`config.mk`:
```
export PLATFORM = asap7
export DESIGN_NAME = uart_tx
export DESIGN_NICKNAME = d
export VERILOG_FILES = /design/src/rtl/uart_tx.sv
export SDC_FILE = /design/constraint.sdc
export NUM_CORES = 1
export LEC_CHECK = 0
export BUFFER_PORTS_ARGS = -buffer_cell BUFx2_ASAP7_75t_R
export CAP_MARGIN = 20
export CELL_PAD_IN_SITES_DETAIL_PLACEMENT = 0
export CELL_PAD_IN_SITES_GLOBAL_PLACEMENT = 1
export CORE_MARGIN = 1.2
export CORE_UTILIZATION = 43
export CORNER = TC
export DETAILED_ROUTE_END_ITERATION = 7
export PLACE_DENSITY_LB_ADDON = 0.15
export REMOVE_ABC_BUFFERS = 1
export SETUP_SLACK_MARGIN = 10.0
export SLEW_MARGIN = 20
export SYNTH_ARGS = -nofsm -noshare
export SYNTH_HDL_FRONTEND = slang
export SYNTH_SLANG_ARGS = --single-unit
export TNS_END_PERCENT = 5
```
`constraint.sdc`:
```
# times in ps, capacitances in fF
create_clock -name clk -period 209 [get_ports clk]
set_input_delay 41.8 -clock clk [delete_from_list [all_inputs] [get_ports clk]]
set_output_delay 41.8 -clock clk [all_outputs]
set_load 5 [all_outputs]
```
`src/rtl/uart_tx.sv`:
```
// rtl/uart_tx.sv - UART transmitter with one-entry holding register, optional parity, 1 or 2 stop bits
//
// Ports:
//   clk        system clock, rising edge
//   rst        asynchronous active-high reset
//   baud_tick  one-clk pulse per bit period
//   tx_data    byte to transmit
//   tx_valid   tx_data is valid
//   tx_ready   holding register empty; byte taken when tx_valid && tx_ready
//   tx         registered serial line, idle high
//   tx_busy    high whenever the FSM is not idle
//   tx_done    one-clk pulse when the final stop bit of a frame completes

module uart_tx #(
    parameter int PARITY_EN  = 0,
    parameter int PARITY_ODD = 0,
    parameter int STOP_BITS  = 1
) (
    input  logic       clk,
    input  logic       rst,
    input  logic       baud_tick,
    input  logic [7:0] tx_data,
    input  logic       tx_valid,
    output logic       tx_ready,
    output logic       tx,
    output logic       tx_busy,
    output logic       tx_done
);

    typedef enum logic [2:0] {
        IDLE,
        START,
        DATA,
        PARITY,
        STOP
    } state_t;

    localparam logic USE_PARITY = (PARITY_EN != 0);
    localparam logic PAR_INIT   = (PARITY_ODD != 0);
    // stop_cnt value during the final stop bit
    localparam logic LAST_STOP  = (STOP_BITS == 2);

    state_t     state;
    logic [7:0] hold_data;
    logic       hold_full;
    logic [7:0] shift;
    logic [2:0] bit_cnt;
    logic       stop_cnt;
    logic       par_bit;

    assign tx_ready = !hold_full;

    always_ff @(posedge clk or posedge rst) begin
        if (rst) begin
            state     <= IDLE;
            hold_data <= 8'h00;
            hold_full <= 1'b0;
            shift     <= 8'h00;
            bit_cnt   <= 3'd0;
            stop_cnt  <= 1'b0;
            par_bit   <= 1'b0;
            tx        <= 1'b1;
            tx_busy   <= 1'b0;
            tx_done   <= 1'b0;
        end else begin
            tx_done <= 1'b0;

            // Accept only into an empty register; a load below only happens
            // when the register is full, so the two never collide.
            if (tx_valid && !hold_full) begin
                hold_data <= tx_data;
                hold_full <= 1'b1;
            end

            if (baud_tick) begin
                case (state)
                    IDLE: begin
                        if (hold_full) begin
                            shift     <= hold_data;
                            par_bit   <= (^hold_data) ^ PAR_INIT;
                            hold_full <= 1'b0;
                            state     <= START;
                            tx        <= 1'b0;
                            tx_busy   <= 1'b1;
                        end
                    end
                    START: begin
                        state   <= DATA;
                        bit_cnt <= 3'd0;
                        tx      <= shift[0];
                    end
                    DATA: begin
                        if (bit_cnt == 3'd7) begin
                            stop_cnt <= 1'b0;
                            if (USE_PARITY) begin
                                state <= PARITY;
                                tx    <= par_bit;
                            end else begin
                                state <= STOP;
                                tx    <= 1'b1;
                            end
                        end else begin
                            // shift[1] is the next bit before the shift lands
                            bit_cnt <= bit_cnt + 3'd1;
                            shift   <= {1'b0, shift[7:1]};
                            tx      <= shift[1];
                        end
                    end
                    PARITY: begin
                        state    <= STOP;
                        stop_cnt <= 1'b0;
                        tx       <= 1'b1;
                    end
                    STOP: begin
                        if (stop_cnt == LAST_STOP) begin
                            tx_done <= 1'b1;
                            if (hold_full) begin
                                // chain straight into the next frame, no idle gap
                                shift     <= hold_data;
                                par_bit   <= (^hold_data) ^ PAR_INIT;
                                hold_full <= 1'b0;
                                state     <= START;
                                tx        <= 1'b0;
                            end else begin
                                state   <= IDLE;
                                tx_busy <= 1'b0;
                            end
                        end else begin
                            stop_cnt <= stop_cnt + 1'b1;
                        end
                    end
                    default: begin
                        state   <= IDLE;
                        tx      <= 1'b1;
                        tx_busy <= 1'b0;
                    end
                endcase
            end
        end
    end

endmodule
```
### Word-level counts from Yosys, hierarchy flattened

Index checks and enable logic that the tools add are counted.

| storage, ports and cells | value |
|---|---|
| register bits after elaboration | 27 |
| output and inout bits | 4 |

| cells by class | value |
|---|---|
| add/subtract/negate cells | 2 |
| equal/unequal tests | 10 |
| mux-type cells | 30 |
| bitwise operators | 1 |
| reductions and logical operators | 13 |

Operators by type and width:

| cell | count |
|---|---|
| $mux W8 | 3 |
| $pmux W8 S3 | 1 |
| $mux W1 | 16 |
| $pmux W3 S5 | 1 |
| $mux W3 | 4 |
| $ne A2 B2 Y1 const B | 5 |
| $reduce_and A4 Y1 | 2 |
| $eq A3 B2 Y1 const B | 2 |
| $eq A3 B3 Y1 const B | 2 |
| $pmux W1 S3 | 2 |
| $pmux W3 S2 | 1 |
| $reduce_and A3 Y1 | 2 |
| $reduce_bool A3 Y1 | 2 |
| $reduce_and A5 Y1 | 1 |
| $pmux W1 S4 | 1 |
| $add A3 B1 Y3 const B | 1 |
| $eq A3 B1 Y1 const B | 1 |
| $logic_not A3 Y1 | 1 |
| $reduce_or A3 Y1 | 1 |
| $pmux W1 S2 | 1 |
| $reduce_and A2 Y1 | 1 |
| $reduce_bool A2 Y1 | 1 |
| $add A1 B1 Y1 const B | 1 |
| $logic_and A1 B1 Y1 | 1 |
| other kinds (2) | 2 |

### Depth between registers and ports, before layout

Gate-level depths: netlist of run 1.

| logic depth | value |
|---|---|
| word-level depth | 7 |
| depth in mapped cells | 6 |
| depth with buffers taken out | 4 |

### Least setup slack after synthesis of run 1

Ideal clock, no wire load.

| timing path | value |
|---|---|
| path kind | register -> register |
| from | register hold_full |
| to | register hold_data[0] |
| library setup time | 18.9 ps |
| arrival | 227.0 ps |
| path slack | -36.9 ps |
| cell stages (with the launch flop) | 4 |
| buffers on the path | 1 |
| clock period less this slack | 245.9 ps |
| cell sequence | DFFASRHQNx1 NAND2x1 BUFx2 OA21x2 |

| on the way | value |
|---|---|
| word-level cells in the longest chain between the ends | 2 |

RTL lines:

| what | RTL line | source |
|---|---|---|
| start, declared | 45 | `logic hold_full;` |
| start signal, assigned | 57 | `hold_full <= 1'b0;` |
| start signal, assigned | 72 | `hold_full <= 1'b1;` |
| start signal, assigned | 81 | `hold_full <= 1'b0;` |
| $logic_not A1 Y1 | 70 | `if (tx_valid && !hold_full) begin` |
| $logic_and A1 B1 Y1 | 70 |  |
| end signal, assigned | 71 | `hold_data <= tx_data;` |
| end, declared | 44 | `logic [7:0] hold_data;` |

No other way between the ends.
A chain may end at the register's enable or synchronous reset.

### Final worst setup path of run 1

| timing path | value |
|---|---|
| from | register state[0] |
| to | register shift[3] |

| on the way | value |
|---|---|
| word-level cells in the longest chain between the ends | 3 |
| elaborated cells on any way between the ends | 8 |
| those cells by class | eq/ne (4); mux (1); reduce/logical (3) |

RTL lines:

| what | RTL line | source |
|---|---|---|
| start, declared | 43 | `state_t state;` |
| start signal, assigned | 55 | `state <= IDLE;` |
| start signal, assigned | 82 | `state <= START;` |
| start signal, assigned | 88 | `state <= DATA;` |
| $eq A3 B2 Y1 (tied with other cells) | 76 | `case (state)` |
| $ne A2 B2 Y1 (no line) / $reduce_bool A3 Y1 (equally long branches) | - |  |
| $reduce_and A4 Y1 (no line) | - |  |
| end signal, assigned | 79 | `shift <= hold_data;` |
| end signal, assigned | 105 | `shift <= {1'b0, shift[7:1]};` |
| end signal, assigned | 119 | `shift <= hold_data;` |
| end, declared | 46 | `logic [7:0] shift;` |

Parallel ways exist; a longest one is shown, timed or not.

==> impl_metrics.env, run 1 <==
export IMPL_status="finished with violations"
export IMPL_violations="negative setup slack"
export IMPL_max_cap_viol_count=0
export IMPL_achievable_frequency_ghz=4.48
export IMPL_worstSkewPairLatency_ps=50
export IMPL_core_um2=43.4
export IMPL_async_flop_share=1.00
export IMPL_fin_crit_sh=1.07
export IMPL_cp_max_fo=7
export IMPL_globalRouteTotalUtil=0.0551
export IMPL_place_hpwl_um=266
export IMPL_seq_power_share=0.406
export IMPL_yosysSeqAreaShare=0.505
export IMPL_die_x_um=9.14
export IMPL_postSynth_topFlopCell="DFFASRHQNx1"
export IMPL_place_congestion=0.492
export IMPL_antennaDiodeCount=0
export IMPL_floorplan_die_area_um2=83.5
export IMPL_rows=24
export IMPL_nFillCells=247
export IMPL_timing_final_ws_setup_ps=-14.2
export IMPL_syn_to_final_growth_pct=27.3
export IMPL_synthesis_area_um2=19.5
export IMPL_power_static_leakage_nw=16.9
export IMPL_placed_cells_incl_taps=222
export IMPL_yosys_cell_types_count=28
export IMPL_most_common_layout_cells="DFFASRHQNx1 (26), TIEHIx1 (26), BUFx3 (21)"
export IMPL_io_buffers=15
export IMPL_clk_pin_slew_ps=43
export IMPL_postRouteAntennaNets=0
export IMPL_cts_made_buffers=3
export IMPL_setup_viol_count_final=14
export IMPL_total_power_mw=0.781
export IMPL_totalWireLength_um=356
export IMPL_totalNegativeSetupSlack_ps=-147
export IMPL_via_count=1360
export IMPL_arrival_ps=257
export IMPL_proportion_of_layout_cells_with_a_drive_suffix_above_1=0.365
export IMPL_die_h_um=9.14
export IMPL_timing_final_max_slew_violations=0
export IMPL_drc_errors=0
export IMPL_worstSetupStartpointType="register"
export IMPL_hold_viol=0
export IMPL_endpoint_required_time_on_the_critical_path_ps=243
export IMPL_clkPwrFrac=0.073
export IMPL_setup_repair_after_global_routing_missed_its_margin="true"
export IMPL_holdBufCountCts=0
export IMPL_wl_m3_um=187
export IMPL_clock_tree_htree_level_count=1
export IMPL_post_synth_inst_count=122
export IMPL_num_io_pins=16
export IMPL_topRoutingLayerUsed="M5"
export IMPL_power_switching_mw=0.305
export IMPL_p_comb_frac=0.520
export IMPL_regToRegSetupSlack_ps=-14
export IMPL_drt_iter0_drc=15
export IMPL_first_pass_grt_wire_length_um=609
export IMPL_detailroute_wirelength_m4_um=27
export IMPL_routed_via_density=5.94
export IMPL_m2Wirelength_um=132
export IMPL_final_setup_skew_ps=4.73
export IMPL_max_clock_path_buffers=2
export IMPL_max_slew_worst_pin_slew_ps=61.3
export IMPL_critPathCaptureType="register"
export IMPL_hp_class="primary input to register"
export IMPL_power_switching_fraction=0.390
export IMPL_post_synth_cell_area_avg_um2=0.160
export IMPL_synth_yosys_warnings=1
export IMPL_clockRootBuffer="BUFx2"
export IMPL_design_final_nets=195
export IMPL_grt_max_degree=18
export IMPL_criticalPathCategory="register to register"
export IMPL_hold_ws_ps=5.24
export IMPL_internal_power_mw=0.476
export IMPL_max_slew_margin_rel=0.808
export IMPL_synth_ff_latch_count=26
export IMPL_clock_tree_from_tritoncts="built"
export IMPL_fin_crit_ps=223
export IMPL_number_of_global_route_vias_before_repair=1319
export IMPL_overflow=0
export IMPL_vdd_drop_max_mv=5.10
export IMPL_drtPass1Iterations=2
export IMPL_power_density_nw_per_um2=31400
export IMPL_cell_count_final_fillers_out=229
export IMPL_wire_per_inst_um=1.55
export IMPL_start_util=0.450
export IMPL_cts_sinks=26
export IMPL_finalCoreUtilization=0.573
==> cell usage after synthesis, types with 2 or more instances <==
library cell  number  area, µm²
OA21x2            10       1.02
AO21x2             3      0.306
DFFASRHQNx1       26       9.86
INVx1              9      0.394
AOI21x1            3      0.350
NOR2x1             8      0.700
NAND3x1            2      0.321
BUFx6f             4      0.583
OR2x2              2      0.175
AO21x1            10      0.875
AND2x2             2      0.175
AND4x1             4      0.408
OR3x1              5      0.437
NAND2x1           11      0.962
NAND2x2            2      0.292
OAI22x1            9       1.31
==> power by group through the flow <==
stage                     registers, mW  logic (mW)  clock network, mW
after floorplan                   0.336       0.269                  0
after global placement            0.322       0.381                  0
after detailed placement          0.323       0.384                  0
after CTS                         0.317       0.406             0.0585
after global routing              0.323       0.426             0.0632
final                             0.317       0.406             0.0573
==> cells by family (layout without fill, tap and decap cells) <==
logic type,count (synthesis),count (layout),synth area share
other,1,26,0.00224
DFF,26,26,0.505
and+or+nand+nor,40,41,0.205
xor gates and xnor gates,1,1,0.00822
buffers and inverters,16,49,0.0612
AOI/OAI and AO/OA,38,38,0.219
==> per-stage QoR <==
stage	area (µm²)	setup slack, ps
2_1_floorplan	19.9	-32.1
3_3_place_gp	24.1	-19.6
3_5_place_dp	24.1	-20.6
4_1_cts	24.8	-13.5
5_1_grt	24.9	-21.5
6_report	24.9	-14.2
==> critical path: stages (launching register included) <==
cell         delay, ps
DFFASRHQNx1         84
NAND2x2             17
OR4x2               64
OAI22x1             21
AO21x1              20
==> per-layer routing <==
layer	track usage	vias up
M1	-	513
M2	0.115	766
M6	0	0
M7	0	-
M5	0.0173	0
M4	0.0147	14
M3	0.119	67
==> cell type report <==
cell class	count	area (µm²)	share of cell area
inverters	10	0.467	0.0188
well taps	48	1.40	0.0563
repair buffers	36	3.22	0.130
flip-flops and latches	26	9.86	0.396
multi-input cells	80	8.56	0.344
clock buffers	3	0.219	0.00880
tie cells	26	1.14	0.0457
==> path summary, 6_finish.rpt <==
check | startpoint | endpoint | cells past startpoint
max in group asynchronous | rst | tx$_DFFE_PP1P_ | 3
worst min register to register | tx$_DFFE_PP1P_ | tx$_DFFE_PP1P_ | 1
worst max-delay path | state[0]$_DFFE_PP0P_ | shift[3]$_DFFE_PP0P_ | 4
min in group asynchronous | rst | shift[4]$_DFFE_PP0P_ | 3
worst min-delay path | tx_data[5] | hold_data[5]$_DFFE_PP0P_ | 2
worst max register to register | state[0]$_DFFE_PP0P_ | shift[3]$_DFFE_PP0P_ | 4
==> state kept, by name, indices dropped and copies added, names as in the netlist <==
| register | count |
|---|---|
| bit_cnt | 3 |
| hold_data | 8 |
| hold_full | 1 |
| shift | 8 |
| state | 3 |
| tx | 1 |
| tx_busy | 1 |
| tx_done | 1 |
==> timing repair <==
action                                  in CTS  in global routing
setup buffers                                3                  0
cloned                                       1                  0
resized for setup                            7                  2
endpoints found under the setup margin      18                 20
pin swaps                                    6                  0
Note: power is estimated with default switching activity, not from simulation.
==> inputs of run 2 (changes only) <==
- CORE_UTILIZATION: 43 -> 51
- clock period: 209 -> 290 ps (I/O delays scaled with it)
==> run 2 against run 1 <==
  * Highest routed layer unchanged
  * Total power is 34% lower
  * The flow now finishes without violations
  * First-iteration DRC count rose to 3.3 times the previous value
  * Largest power group is now registers
  * Clock power decreased by 30%
  * Sequential share of layout area increased by 3.5 points
==> impl_metrics.env, run 2 (synthesis results as in run 1) <==
export IMPL_status="completed"
export IMPL_power_switching_fraction=0.401
export IMPL_design_final_nets=177
export IMPL_io_buffers=15
export IMPL_place_hpwl_um=232
export IMPL_busiest_layer="M2"
export IMPL_setup_viol_count_final=0
export IMPL_p_comb_frac=0.460
export IMPL_endpoint_required_time_on_the_critical_path_ps=325
export IMPL_start_util=0.539
export IMPL_grt_max_degree=20
export IMPL_vdd_drop_max_mv=5.97
export IMPL_antennaDiodeCount=0
export IMPL_nFillCells=200
export IMPL_holdBufCountCts=0
export IMPL_wl_m3_um=146
export IMPL_m2Wirelength_um=122
export IMPL_fin_crit_ps=247
export IMPL_power_static_leakage_nw=13.7
export IMPL_place_congestion=0.477
export IMPL_clkPwrFrac=0.078
export IMPL_clock_tree_from_tritoncts="built"
export IMPL_first_pass_grt_wire_length_um=537
export IMPL_detailroute_wirelength_m4_um=25
export IMPL_worstSkewPairLatency_ps=49
export IMPL_overflow=0
export IMPL_arrival_ps=282
export IMPL_wire_per_inst_um=1.46
export IMPL_totalNegativeSetupSlack_ps=0
export IMPL_fin_crit_sh=0.852
export IMPL_die_h_um=8.59
export IMPL_final_setup_skew_ps=4.25
export IMPL_power_switching_mw=0.205
export IMPL_postRouteAntennaNets=0
export IMPL_internal_power_mw=0.307
export IMPL_rows=22
export IMPL_cts_sinks=26
export IMPL_max_slew_worst_pin_slew_ps=73.6
export IMPL_proportion_of_layout_cells_with_a_drive_suffix_above_1=0.282
export IMPL_timing_final_max_slew_violations=0
export IMPL_grt_m4_usage=0.0174
export IMPL_m3_usage=0.108
export IMPL_m2_capacity_usage_during_global_routing=0.121
export IMPL_via_count=1231
export IMPL_clock_tree_htree_level_count=1
export IMPL_worstSetupStartpointType="register"
export IMPL_max_slew_margin_rel=0.770
export IMPL_num_io_pins=16
export IMPL_cts_repair_resize_count=0
export IMPL_die_x_um=8.59
export IMPL_achievable_frequency_ghz=4.05
export IMPL_max_clock_path_buffers=2
export IMPL_total_power_mw=0.512
export IMPL_drtPass1Iterations=2
export IMPL_max_cap_viol_count=0
export IMPL_setup_repair_after_global_routing_missed_its_margin="false"
export IMPL_clk_pin_slew_ps=40
export IMPL_totalWireLength_um=303
export IMPL_syn_to_final_growth_pct=16.9
export IMPL_most_common_layout_cells="DFFASRHQNx1 (26), TIEHIx1 (26), BUFx2 (18)"
export IMPL_globalRouteTotalUtil=0.0546
export IMPL_top_regs="hold_data (8), shift (8)"
export IMPL_post_cts_repair_setup_buffers=0
export IMPL_power_density_nw_per_um2=22400
export IMPL_routed_via_density=5.95
export IMPL_drt_iter0_drc=50
export IMPL_critPathCaptureType="register"
export IMPL_cts_made_buffers=3
export IMPL_number_of_global_route_vias_before_repair=1227
export IMPL_cp_max_fo=14
export IMPL_drc_errors=0
export IMPL_seq_power_share=0.462
export IMPL_hold_viol=0
export IMPL_clockRootBuffer="BUFx2"
export IMPL_criticalPathCategory="register to register"
export IMPL_floorplan_die_area_um2=73.7
export IMPL_core_um2=36.2
export IMPL_hp_class="primary input to asynchronous set/reset pin"
[run 2: cell count changes in the layout (fill, tap and decap cells not counted), sizes merged]
cell and change:
OR4 -1, BUF -17
[run 2: per-layer routing]
layer	up-vias	part of all wire
M7	-	0
M6	0	0
M5	0	0.026
M4	10	0.083
M3	58	0.48
M2	689	0.40
M1	474	-
[run 2: area by class of cell]
class                      instances  area [µm²]  share of cell area
sequential                        26        9.86               0.432
multi-input combinational         79        8.43               0.369
timing repair buffer              19        1.44              0.0633
tap                               44        1.28              0.0562
tie                               26        1.14              0.0498
inverter                          10       0.452              0.0198
clock buffer                       3       0.219             0.00958
[run 2: critical path: stages, from the launching register on]
cell         delay, ps
DFFASRHQNx1         94
NAND2x2             21
OR4x2               73
OAI22x1             22
AO21x2              21
[run 2: worst paths after layout]
path | to | cells after the start | startpoint | slack (ps)
max in group asynchronous | bit_cnt[1]$_DFFE_PP0P_ | 3 | rst | 201
min reg2reg | tx$_DFFE_PP1P_ | 1 | tx$_DFFE_PP1P_ | 55
min in group clk | hold_data[6]$_DFFE_PP0P_ | 2 | tx_data[6] | 22
max reg2reg | shift[5]$_DFFE_PP0P_ | 4 | state[0]$_DFFE_PP0P_ | 43
min | hold_full$_DFF_PP0_ | 2 | rst | 14
max | shift[5]$_DFFE_PP0P_ | 4 | state[0]$_DFFE_PP0P_ | 43
[run 2: metrics by stage]
step / utilization / hold WS [ps] / cells / cell area [µm²] / setup WS (ps)
after detailed placement: 0.623 / 57.9 / 204 / 22.6 / 45.4
after global placement: 0.623 / 57.7 / 204 / 22.6 / 50.6
after global routing: 0.630 / 13.4 / 207 / 22.8 / 33.9
after floorplan: - / 55.4 / 141 / 19.9 / 48.9
final: 0.630 / 13.7 / 207 / 22.8 / 42.9
after CTS: 0.630 / 14.3 / 207 / 22.8 / 42.1
[run 2: power groups by stage]
stage	Sequential (mW)	Combinational, mW	Clock (mW)
finish	0.236	0.236	0.0400
global route	0.241	0.249	0.0432
CTS	0.237	0.237	0.0402
detailed placement	0.241	0.235	0
global placement	0.240	0.232	0
floorplan	0.242	0.194	0
